==> config.mk <==
export PLATFORM = ihp-sg13g2
export DESIGN_NAME = tt_dfd_onehot_monitor
export DESIGN_NICKNAME = d
export VERILOG_FILES = /design/src/rtl/tt_dfd_onehot_mon_pkg.sv /design/src/rtl/tt_dfd_onehot_lane_chk.sv /design/src/rtl/tt_dfd_onehot_monitor.sv
export SDC_FILE = /design/constraint.sdc
export NUM_CORES = 1
export LEC_CHECK = 0
export BUFFER_PORTS_ARGS = -buffer_cell sg13g2_buf_2
export CAP_MARGIN = 10
export CORE_MARGIN = 24
export CORE_UTILIZATION = 61
export CTS_CLUSTER_DIAMETER = 60
export DETAILED_ROUTE_END_ITERATION = 10
export PLACE_DENSITY = 0.95
export REMOVE_ABC_BUFFERS = 1
export SLEW_MARGIN = 20
export SYNTH_ARGS = -nofsm -noshare
export SYNTH_HDL_FRONTEND = slang
export SYNTH_SLANG_ARGS = --single-unit
export TNS_END_PERCENT = 100
==> constraint.sdc <==
create_clock -name clk -period 3.2 [get_ports clk]
set_clock_uncertainty 0.1 [all_clocks]
set_input_delay 0.32 -clock clk [delete_from_list [all_inputs] [get_ports clk]]
set_output_delay 0.32 -clock clk [all_outputs]
set_load 0.01 [all_outputs]
==> src/rtl/tt_dfd_onehot_mon_pkg.sv <==
// Shared types and helpers for the DFD one-hot monitor.
// Latency: n/a (package only).
// Backpressure: n/a.
package tt_dfd_onehot_mon_pkg;

  typedef enum logic {
    ONEHOT_STRICT     = 1'b0,
    ONEHOT_ALLOW_ZERO = 1'b1
  } onehot_mode_e;

  // Index width that never collapses to zero bits for a single lane.
  function automatic int clog2_min1(input int n);
    return (n <= 1) ? 1 : $clog2(n);
  endfunction

endpackage

==> src/rtl/tt_dfd_onehot_lane_chk.sv <==
// Per-lane one-hot checker: stage-1 sample regs plus combinational ok/bad.
// Latency: bad asserts one cycle after the sample is presented.
// Backpressure: none, accepts one sample per cycle.
module tt_dfd_onehot_lane_chk
  import tt_dfd_onehot_mon_pkg::*;
#(
  parameter int WIDTH = 8
) (
  input  logic             clk,
  input  logic             reset,
  input  logic             mon_en,
  input  logic             valid,
  input  logic [WIDTH-1:0] vec,
  input  onehot_mode_e     mode,
  output logic             bad,
  output logic [WIDTH-1:0] cap_vec
);

  logic             v_q;
  logic [WIDTH-1:0] vec_q;
  onehot_mode_e     mode_q;
  logic [WIDTH-1:0] vec_m1;
  logic             ok;

  // Stage-1 capture; vector and mode hold their last valid sample.
  always_ff @(posedge clk) begin
    if (reset) begin
      v_q    <= 1'b0;
      vec_q  <= '0;
      mode_q <= ONEHOT_STRICT;
    end else begin
      v_q <= mon_en & valid;
      if (valid) begin
        vec_q  <= vec;
        mode_q <= mode;
      end
    end
  end

  // Power-of-two test on the held vector, with optional zero allowance.
  always_comb begin
    vec_m1 = vec_q - WIDTH'(1);
    ok     = ((vec_q != '0) && ((vec_q & vec_m1) == '0)) ||
             ((mode_q == ONEHOT_ALLOW_ZERO) && (vec_q == '0));
    bad    = v_q & ~ok;
  end

  assign cap_vec = vec_q;

endmodule

==> src/rtl/tt_dfd_onehot_monitor.sv <==
// Multi-lane one-hot monitor with sticky status, saturating count and first-error capture.
// Latency: a sample presented at cycle t is reflected on all outputs at t+2.
// Backpressure: none, throughput one sample per lane per cycle.
module tt_dfd_onehot_monitor
  import tt_dfd_onehot_mon_pkg::*;
#(
  parameter  int WIDTH    = 8,
  parameter  int NUM_CH   = 4,
  parameter  int CNT_W    = 16,
  localparam int CH_IDX_W = clog2_min1(NUM_CH)
) (
  input  logic                    clk,
  input  logic                    reset,
  input  logic                    mon_en,
  input  logic [NUM_CH-1:0]       ch_valid,
  input  logic [NUM_CH*WIDTH-1:0] ch_vec,
  input  logic [NUM_CH-1:0]       ch_mode,
  input  logic                    clr,
  output logic [NUM_CH-1:0]       viol_pulse,
  output logic [NUM_CH-1:0]       viol_sticky,
  output logic [CNT_W-1:0]        viol_cnt,
  output logic                    first_vld,
  output logic [CH_IDX_W-1:0]     first_ch,
  output logic [WIDTH-1:0]        first_vec,
  output logic                    irq
);

  logic [NUM_CH-1:0] bad;
  logic [WIDTH-1:0]  lane_vec [NUM_CH];

  for (genvar i = 0; i < NUM_CH; i++) begin : g_lane
    tt_dfd_onehot_lane_chk #(.WIDTH(WIDTH)) u_chk (
      .clk     (clk),
      .reset   (reset),
      .mon_en  (mon_en),
      .valid   (ch_valid[i]),
      .vec     (ch_vec[i*WIDTH +: WIDTH]),
      .mode    (onehot_mode_e'(ch_mode[i])),
      .bad     (bad[i]),
      .cap_vec (lane_vec[i])
    );
  end

  logic [CNT_W:0]        pop;
  logic [CNT_W:0]        sum;
  logic [CNT_W-1:0]      cnt_nxt;
  logic [NUM_CH-1:0]     sticky_nxt;
  logic [CH_IDX_W-1:0]   idx;
  logic                  any_bad;
  logic                  cap_load;

  // Popcount, saturating add, lowest-index priority pick; clr wipes the base first.
  always_comb begin
    pop = '0;
    for (int i = 0; i < NUM_CH; i++) begin
      pop = pop + (CNT_W+1)'(bad[i]);
    end
    sum     = {1'b0, (clr ? {CNT_W{1'b0}} : viol_cnt)} + pop;
    cnt_nxt = sum[CNT_W] ? {CNT_W{1'b1}} : sum[CNT_W-1:0];

    idx = '0;
    for (int i = NUM_CH - 1; i >= 0; i--) begin
      if (bad[i]) idx = CH_IDX_W'(i);
    end

    any_bad    = |bad;
    sticky_nxt = (clr ? {NUM_CH{1'b0}} : viol_sticky) | bad;
    cap_load   = any_bad & (~first_vld | clr);
  end

  // Status registers: pulse, sticky, count, irq and first-error capture.
  always_ff @(posedge clk) begin
    if (reset) begin
      viol_pulse  <= '0;
      viol_sticky <= '0;
      viol_cnt    <= '0;
      irq         <= 1'b0;
      first_vld   <= 1'b0;
      first_ch    <= '0;
      first_vec   <= '0;
    end else begin
      viol_pulse  <= bad;
      viol_sticky <= sticky_nxt;
      viol_cnt    <= cnt_nxt;
      irq         <= |sticky_nxt;
      if (cap_load) begin
        first_vld <= 1'b1;
        first_ch  <= idx;
        first_vec <= lane_vec[idx];
      end else if (clr) begin
        first_vld <= 1'b0;
        first_ch  <= '0;
        first_vec <= '0;
      end
    end
  end

endmodule
==> results of run 1 <==
[worst max path at each step]
stage                                      to
floorplan           first_vec[4]$_SDFFE_PP0P_
global placement       viol_cnt[7]$_SDFF_PP0_
detailed placement    viol_cnt[10]$_SDFF_PP0_
CTS                   viol_cnt[10]$_SDFF_PP0_
global route           viol_cnt[7]$_SDFF_PP0_
finish                viol_cnt[10]$_SDFF_PP0_
[cells by family after synthesis]
group / Yosys count / synth area share
flops: 76 / 0.4818
xor+xnor: 10 / 0.01878
simple gates: 221 / 0.2585
mux: 22 / 0.05166
buf+inv: 58 / 0.05565
compound gates: 105 / 0.1326
other cells: 1 / 0.0009392
[state kept, by name (all words and copies together) (netlist names)]
signal                count
first_vld                 1
viol_cnt                 16
irq                       1
g_lane.u_chk.cap_vec     32
first_ch                  2
viol_sticky               4
first_vec                 8
viol_pulse                4
g_lane.u_chk.v_q          4
g_lane.u_chk.mode_q       4
[routing by layer]
layer / wire length (um) / vias up / GRT usage
Metal1: - / 2027 / -
Metal2: 8349 / 1729 / 0.2191
Metal3: 6451 / 151 / 0.1260
Metal4: 809 / 0 / 0.003831
Metal5: 0 / - / 0
[power groups by stage]
stage               registers [W]  clock network, W  logic [W]
floorplan                 0.00136                 0   0.000113
global placement          0.00137                 0   0.000179
detailed placement        0.00137                 0   0.000187
CTS                       0.00136          0.000640   0.000189
global route              0.00136          0.000680   0.000214
finish                    0.00136          0.000629   0.000192
[through the flow]
| stage | instances | setup slack (ps) | hold WS [ps] | utilization | cell area, um2 |
|---|---|---|---|---|---|
| detailed placement | 644 | 717.9 | 199.2 | 0.7244 | 8920 |
| global route | 665 | 388.1 | 22.32 | 0.7580 | 9333 |
| CTS | 665 | 666.8 | 37.88 | 0.7580 | 9333 |
| floorplan | 531 | 773.9 | 173.6 | - | 7956 |
| finish | 665 | 597.2 | 53.44 | 0.7580 | 9333 |
| global placement | 644 | 873.3 | 195.7 | 0.7244 | 8920 |
[worst register-to-register path, delay by kind of cell, from the launching register on]
family | cells | stage delay (ps)
compound gates | 5 | 1090
simple gates | 4 | 630
buf+inv | 2 | 410
flops | 1 | 220
[cell usage in the layout, fill, tap and decap left out, drive strengths merged, types with 11 or more instances in the layout]
master | netlist | routed
inv | 21 | 25
mux2 | 22 | 22
nand2b | 39 | 39
dfrbpq | 76 | 76
nand4 | 16 | 16
o21ai | 17 | 17
nor4 | 19 | 19
a21oi | 71 | 71
nor2 | 20 | 20
tiehi | 1 | 76
and2 | 20 | 20
buf | 37 | 130
nand3 | 11 | 11
a21o | 11 | 11
nand2 | 62 | 62
[final cells by class]
class | instances | area share
inverter | 21 | 0.01225
tie | 76 | 0.05910
multi-input combinational | 358 | 0.3822
clock inverter | 4 | 0.002333
clock buffer | 17 | 0.04199
sequential | 76 | 0.3989
timing repair buffer | 113 | 0.1032
==> results.yml, run 1 <==
worst_setup_path:
  cp_data_arrival_time_ps: 2690
  reg2reg_to: "viol_cnt[10]$_SDFF_PP0_"
  cp_slowest_cell: "o21ai_1"
  crit_required_ps: 3290
  r2r_slack_ps: 600
  reg2reg_depth: 11
  end_kind: "register"
  path_class: "reg -> reg"
  cp_num_buf_inv: 2
  critPathMaxFanout: 8
  timing.rr.start: "g_lane[0].u_chk.cap_vec[1]$_SDFFE_PP0P_"
  crit_start: "g_lane[0].u_chk.cap_vec[1]$_SDFFE_PP0P_"
  critical-path-top-delay-family: "compound AO/OA/AOI/OAI gates"
  critPathLaunchType: "register"
  crit_chain: "or4_1, nor4_1, nor4_1, o21ai_1, buf_1, a21oi_1, o21ai_1, a21oi_2, buf_1, and3_2, a221oi_1"
  cpPeakStageDelay_ps: 340
  cp.depth: 11
timing:
  period_needed_ps: 2603
  relSlewSlack: 0.8273
  drv_slew: 0
  min_period_over_period: 0.8134
  finalHoldViolations: 0
  worstMarginPinSlew_ps: 432.9
  drv_fanout: 1
  fmax_mhz: 384.2
  rsz0062_at_grt: "false"
  setup_violations: 0
  setup_tns_ps: 0
routing:
  vias_per_cell: 5.875
  firstDrtPassIters: 4
  num_vias: 3907
  initialDrtViolationCount: 324
  ant_nets: 0
  drc_errors: 0
  wl_um: 15610
  wl_per_cell_um: 23.47
final_layout:
  n_antenna_cell: 0
  drive_gt1_frac: 0.1519
  ff_latch_area_mm2: 0.003723
  area_growth_pct: 20.78
  nFillCells: 536
  multi_input_area_mm2: 0.003567
  nets: 707
grt:
  grtUsageTotal: 0.08448
  grt_max_degree: 17
  antenna_found_initial: 0
  gr-total-overflow: 0
  grt_pass1_wl_um: 25080
  grt_pass1_vias: 3985
synthesis:
  yosysSeqAreaShare: 0.4818
  ys.flop_type: "dfrbpq_1"
  synthTopCellsByCount: "dfrbpq_1, a21oi_1, nand2_1, nand2b_1, buf_1"
  synth.distinct_cells: 30
  syn_area_per_cell_um2: 15.67
  synthMostInstantiatedCell: "dfrbpq_1"
  netlist.top_cell.by_area: "dfrbpq_1"
  yosysTopAreaCellShare: 0.4818
  synth_cells: 493
  ys_ff_latch: 76
  synth_area_leaders: "dfrbpq_1, a21oi_1, nand2_1"
  syn-cell-area_mm2: 0.007728
  ys_warn_count: 1
pwr:
  total_power_w: 0.002178
  p_per_area_mw_per_mm2: 233.4
  p_sw_w: 0.0003774
  clockPowerShare: 0.289
  p_seq_frac: 0.623
  pwr-share-comb: 0.088
  p_leak_nw: 239.9
  irDropWorstVdd_uv: 3942
  p_sw_frac: 0.1733
  intPower_w: 0.001801
worst_hold_path:
  hold_start: "ch_vec[8]"
  hold_depth: 3
  hold_class: "in -> reg"
  holdPathEnd: "g_lane[1].u_chk.cap_vec[0]$_SDFFE_PP0P_"
die:
  taps: 0
  io_pins: 80
  core_area_mm2: 0.01231
  die_h_um: 160.6
  die-area_mm2: 0.02578
  rows: 29
  die_x_um: 160.6
  initial_core_util: 0.6276
clock_tree:
  cts_resized: 0
  ctsLongestPathBuffers: 2
  cts_hold_buf: 0
  postCtsSetupRepairBufs: 0
  cts_root_buf: "buf_4"
  cts_tree: "built"
  cts_buffers: 17
  insertion_delay_ps: 340
  clk_pin_slew_worst_paths_ps: 30
  cts.sinks: 76
  htree_levels: 4
placement:
  port_buffers: 79
  gp_congestion: 0.5339
  dp_hpwl_um: 12350
run_status:
  status: "finished, violations left"
  violations: "fanout limit"
job:
  drv_cap: 0
(Power assumes the default switching activity.)
==> inputs of run 2 (changes only) <==
Settings changed: CORE_UTILIZATION 61 to 57, PLACE_DENSITY 0.95 to 0.92.
Clock period 3.2 ns to 2.65 ns, I/O delays scaled along.
==> results.yml, run 2 (synthesized netlist as in run 1, its figures left out) <==
worst_setup_path:
  cp.depth: 11
  cp_slowest_cell: "nand4_1"
  critPathLaunchType: "register"
  cpPeakStageDelay_ps: 310
  cp_data_arrival_time_ps: 2320
  critPathMaxFanout: 7
  path_class: "reg -> reg"
  critical-path-top-delay-family: "simple AND/OR/NAND/NOR gates"
  crit_chain: "nor4_1, nor4_1, nor4_1, o21ai_1, buf_1, o21ai_1, nand4_1, buf_1, a21oi_2, nand3_1, a221oi_1"
  crit_required_ps: 2750
  cp_num_buf_inv: 2
  reg2reg_depth: 11
  end_kind: "register"
  cpMostUsedCell: "nor4_1"
die:
  die_x_um: 164.4
  die_h_um: 164.4
  rows: 30
  initial_core_util: 0.5866
  die-area_mm2: 0.02704
  io_pins: 80
  core_area_mm2: 0.01317
  taps: 0
routing:
  drc_errors: 0
  vias_per_cell: 5.885
  wl_um: 16840
  initialDrtViolationCount: 314
  num_vias: 4084
  wl_per_cell_um: 24.27
  ant_nets: 0
  firstDrtPassIters: 5
final_layout:
  area_growth_pct: 26.93
  final_common_cell: "buf_2"
  final_cell_mix: "buf_2, dfrbpq_1, tiehi, a21oi_1, nand2_1"
  drive_gt1_frac: 0.1470
  n_antenna_cell: 0
  nets: 736
  multi_input_area_mm2: 0.003567
  finalNonFillerCells: 694
  nFillCells: 559
  final_util: 0.7446
  largest_reg_flops: 32
  ff_latch_area_mm2: 0.003723
run_status:
  violations: "fanout limit"
  status: "finished, violations left"
timing:
  layout_setup_ws_ps: 421.9
  period_needed_ps: 2228
  drv_fanout: 1
  setup_tns_ps: 0
  fmax_mhz: 448.8
  rsz0062_at_grt: "false"
  setup_violations: 0
  min_period_over_period: 0.8408
  drv_slew: 0
  finalHoldViolations: 0
  relSlewSlack: 0.8543
  worstMarginPinSlew_ps: 365.3
clock_tree:
  cts_resized: 0
  cts_tree: "built"
  cts_buffers: 17
  cts_hold_buf: 22
  ctsLongestPathBuffers: 2
  cts_root_buf: "buf_4"
  clk_pin_slew_worst_paths_ps: 30
  postCtsSetupRepairBufs: 0
  htree_levels: 4
  insertion_delay_ps: 340
  cts.sinks: 76
pwr:
  irDropWorstVdd_uv: 2973
  p_per_area_mw_per_mm2: 271.0
  p_leak_nw: 279.3
worst_hold_path:
  hold_class: "in -> reg"
  hold_depth: 3
grt:
  antenna_found_initial: 0
  grt_max_degree: 17
  gr-total-overflow: 0
  grtUsageTotal: 0.08520
  grt_pass1_wl_um: 25990
  grt_pass1_vias: 3950
job:
  drv_cap: 0
placement:
  port_buffers: 79
  place_inst: 644
  dp_hpwl_um: 12860
  gp_congestion: 0.5092
  post-place-ws_ps: 444.4
## run 2: changes by cell type in the layout (fill, tap and decap cells not counted), sizes merged
| cell | change |
|---|---|
| dlygate4sd3 | +29 |
## run 2: metal layers
metal / vias up / global-route usage / routed length, um / share of wire
Metal4: 0 / 0.004910 / 937 / 0.056
Metal3: 163 / 0.1192 / 6754 / 0.40
Metal2: 1842 / 0.2303 / 9149 / 0.54
Metal5: - / 0 / 0 / 0
Metal1: 2079 / - / - / -
## run 2: metrics by stage
step	power (W)	hold slack [ps]	cell area [um2]
floorplan	0.001783	173.6	7956
global placement	0.001867	195.6	8921
detailed placement	0.001881	198.3	8921
CTS	0.002653	1.108	9694
global route	0.002743	2.116	9809
finish	0.002658	11.49	9809
## run 2: final cells by class
class                      count  share of cell area
sequential                    76              0.3796
multi-input combinational    358              0.3637
timing repair buffer         142              0.1467
tie                           76             0.05623
clock buffer                  17             0.03996
inverter                      21             0.01165
clock inverter                 4            0.002220
## run 2: final timing paths
| path | endpoint | slack (ps) | from |
|---|---|---|---|
| worst min register to register | g_lane[3].u_chk.mode_q$_SDFFE_PP0P_ | 210 | g_lane[3].u_chk.mode_q$_SDFFE_PP0P_ |
| worst max register to register | viol_cnt[13]$_SDFF_PP0_ | 420 | g_lane[0].u_chk.cap_vec[0]$_SDFFE_PP0P_ |
| worst min-delay path | g_lane[2].u_chk.cap_vec[1]$_SDFFE_PP0P_ | 10 | ch_vec[17] |
| worst max-delay path | viol_cnt[13]$_SDFF_PP0_ | 420 | g_lane[0].u_chk.cap_vec[0]$_SDFFE_PP0P_ |
## run 2: worst min-delay path, cell delays in order
cell     delay (ps)
buf_2            60
nand2_1          40
a21oi_1          50
## run 2: power breakdown
group          internal [W]  switching, W  total, W
clock              0.000460      0.000299  0.000758
combinational      0.000130      0.000130  0.000260
sequential          0.00161     0.0000321   0.00164
==> inputs of run 3 (changes only) <==
Clock period 2.65 ns to 2.25 ns, I/O delays scaled along.
==> results.yml, run 3 (synthesized netlist as in run 1, its figures left out) <==
timing:
  min_period_over_period: 0.9412
  layout_setup_ws_ps: 132.3
  relSlewSlack: 0.8590
  finalHoldViolations: 0
  drv_fanout: 1
  setup_tns_ps: 0
  rsz0062_at_grt: "false"
  period_needed_ps: 2118
  drv_slew: 0
  worstMarginPinSlew_ps: 353.5
  setup_violations: 0
  fmax_mhz: 472.2
routing:
  top_layer_used: "Metal4"
  vias_per_cell: 5.765
  wl_per_cell_um: 23.43
  initialDrtViolationCount: 316
  ant_nets: 0
  num_vias: 4139
  drc_errors: 0
  firstDrtPassIters: 4
  wl_metal3_um: 6874
  route.metal4.wl_um: 878
  metal2_length_um: 9068
  wl_um: 16820
worst_setup_path:
  critPathLaunchType: "register"
  reg2reg_depth: 12
  r2r_slack_ps: 130
  critical-path-top-delay-family: "simple AND/OR/NAND/NOR gates"
  timing.rr.start: "g_lane[0].u_chk.cap_vec[1]$_SDFFE_PP0P_"
  cpMostUsedCell: "nor4_1"
  path_class: "reg -> reg"
  cpPeakStageDelay_ps: 220
  end_kind: "register"
  crit_required_ps: 2340
  cp_data_arrival_time_ps: 2210
  cp_num_buf_inv: 3
  cp_slowest_cell: "dfrbpq_1"
  crit_chain: "nor4_1, nor4_1, nor4_1, o21ai_1, buf_2, buf_1, o21ai_1, nand4_1, buf_1, a21oi_2, nand3_1, a221oi_1"
  reg2reg_to: "viol_cnt[13]$_SDFF_PP0_"
  critPathMaxFanout: 7
final_layout:
  drive_gt1_frac: 0.1504
  finalInstanceArea_mm2: 0.01013
  n_antenna_cell: 0
  finalNonFillerCells: 718
  final_common_cell: "buf_2"
  nFillCells: 547
  final_util: 0.7689
  nets: 760
  largest_reg_flops: 32
  final_cell_mix: "buf_2, dfrbpq_1, tiehi, a21oi_1, nand2_1"
  area_growth_pct: 31.06
clock_tree:
  ctsLongestPathBuffers: 2
  cts_buffers: 17
  cts.sinks: 76
  insertion_delay_ps: 330
  cts_tree: "built"
  cts_root_buf: "buf_4"
  clk_pin_slew_worst_paths_ps: 40
  htree_levels: 4
die:
  die_x_um: 164.4
  die_h_um: 164.4
  core_area_mm2: 0.01317
  initial_core_util: 0.5866
  rows: 30
  die-area_mm2: 0.02704
  taps: 0
  io_pins: 80
job:
  drv_cap: 0
placement:
  gp_congestion: 0.5087
  post-place-ws_ps: 41.61
  placed_area_mm2: 0.008934
  place_inst: 646
  port_buffers: 79
  dp_hpwl_um: 12420
grt:
  grtUsageTotal: 0.08532
  gr-total-overflow: 0
  grt_pass1_vias: 4016
  antenna_found_initial: 0
  grt_pass1_wl_um: 26160
  grt_max_degree: 17
worst_hold_path:
  hold_start: "ch_valid[2]"
  hold_depth: 3
  holdPathEnd: "g_lane[2].u_chk.mode_q$_SDFFE_PP0P_"
  hold_class: "in -> reg"
pwr:
  irDropWorstVdd_uv: 6903
  p_leak_nw: 261.9
  p_per_area_mw_per_mm2: 311.5
run_status:
  violations: "fanout limit"
  status: "finished, violations left"
==> run 3: changes by cell type in the layout (fill, tap and decap cells not counted) <==
cell           change
buf_4              +1
buf_1              +6
dlygate4sd3_1     +14
nor2b_2            +1
buf_2              +3
a21o_1             -1
a21o_2             +1
nor2b_1            -1
==> run 3: timing repair <==
item,in CTS,in global routing
endpoints found under the hold margin,37,0
setup buffers,0,8
gates resized for setup,0,5
hold buffers,43,0
setup endpoints to repair,0,20
==> run 3: worst max-delay path by stage <==
stage                                       startpoint                   endpoint  slack (ps)  cells past startpoint
2_1_floorplan  g_lane[2].u_chk.cap_vec[0]$_SDFFE_PP0P_  first_vec[4]$_SDFFE_PP0P_        -180                      9
3_3_place_gp   g_lane[2].u_chk.cap_vec[1]$_SDFFE_PP0P_  first_vec[0]$_SDFFE_PP0P_         180                     11
3_5_place_dp   g_lane[2].u_chk.cap_vec[1]$_SDFFE_PP0P_  first_vec[1]$_SDFFE_PP0P_          40                     11
4_1_cts        g_lane[2].u_chk.cap_vec[1]$_SDFFE_PP0P_  first_vec[2]$_SDFFE_PP0P_          20                     11
5_1_grt        g_lane[0].u_chk.cap_vec[1]$_SDFFE_PP0P_    viol_cnt[11]$_SDFF_PP0_          10                     12
6_report       g_lane[0].u_chk.cap_vec[1]$_SDFFE_PP0P_    viol_cnt[13]$_SDFF_PP0_         130                     12
==> run 3: layer usage <==
layer / vias up / global-route usage
Metal5: - / 0
Metal4: 0 / 0.003556
Metal3: 156 / 0.1242
Metal2: 1857 / 0.2257
Metal1: 2126 / -
==> run 3: power by group <==
part / switching (W) / internal, W
Combinational: 0.000156 / 0.000170
Sequential: 0.0000375 / 0.00189
Clock: 0.000356 / 0.000540
==> run 3: final cells by class <==
cell class / count / area [um2] / area share
flip-flops and latches: 76 / 3723 / 0.3676
multi-input cells: 358 / 3573 / 0.3527
inverters: 21 / 114.3 / 0.01129
clock inverters: 4 / 21.77 / 0.002150
tie cells: 76 / 551.6 / 0.05446
repair buffers: 166 / 1753 / 0.1731
clock buffers: 17 / 391.9 / 0.03870
==> run 3: worst reg2reg max path, delay by kind of cell, from the launching register on <==
kind,cells,stage delay [ps]
compound gates,4,510
simple gates,5,770
flops,1,220
buf+inv,3,370
==> run 3: per-stage QoR <==
step	hold WS, ps	total power (W)
global route	20.42	0.003262
detailed placement	196.1	0.002216
CTS	20.27	0.003149
floorplan	173.6	0.002100
finish	38.16	0.003154
global placement	193.5	0.002200
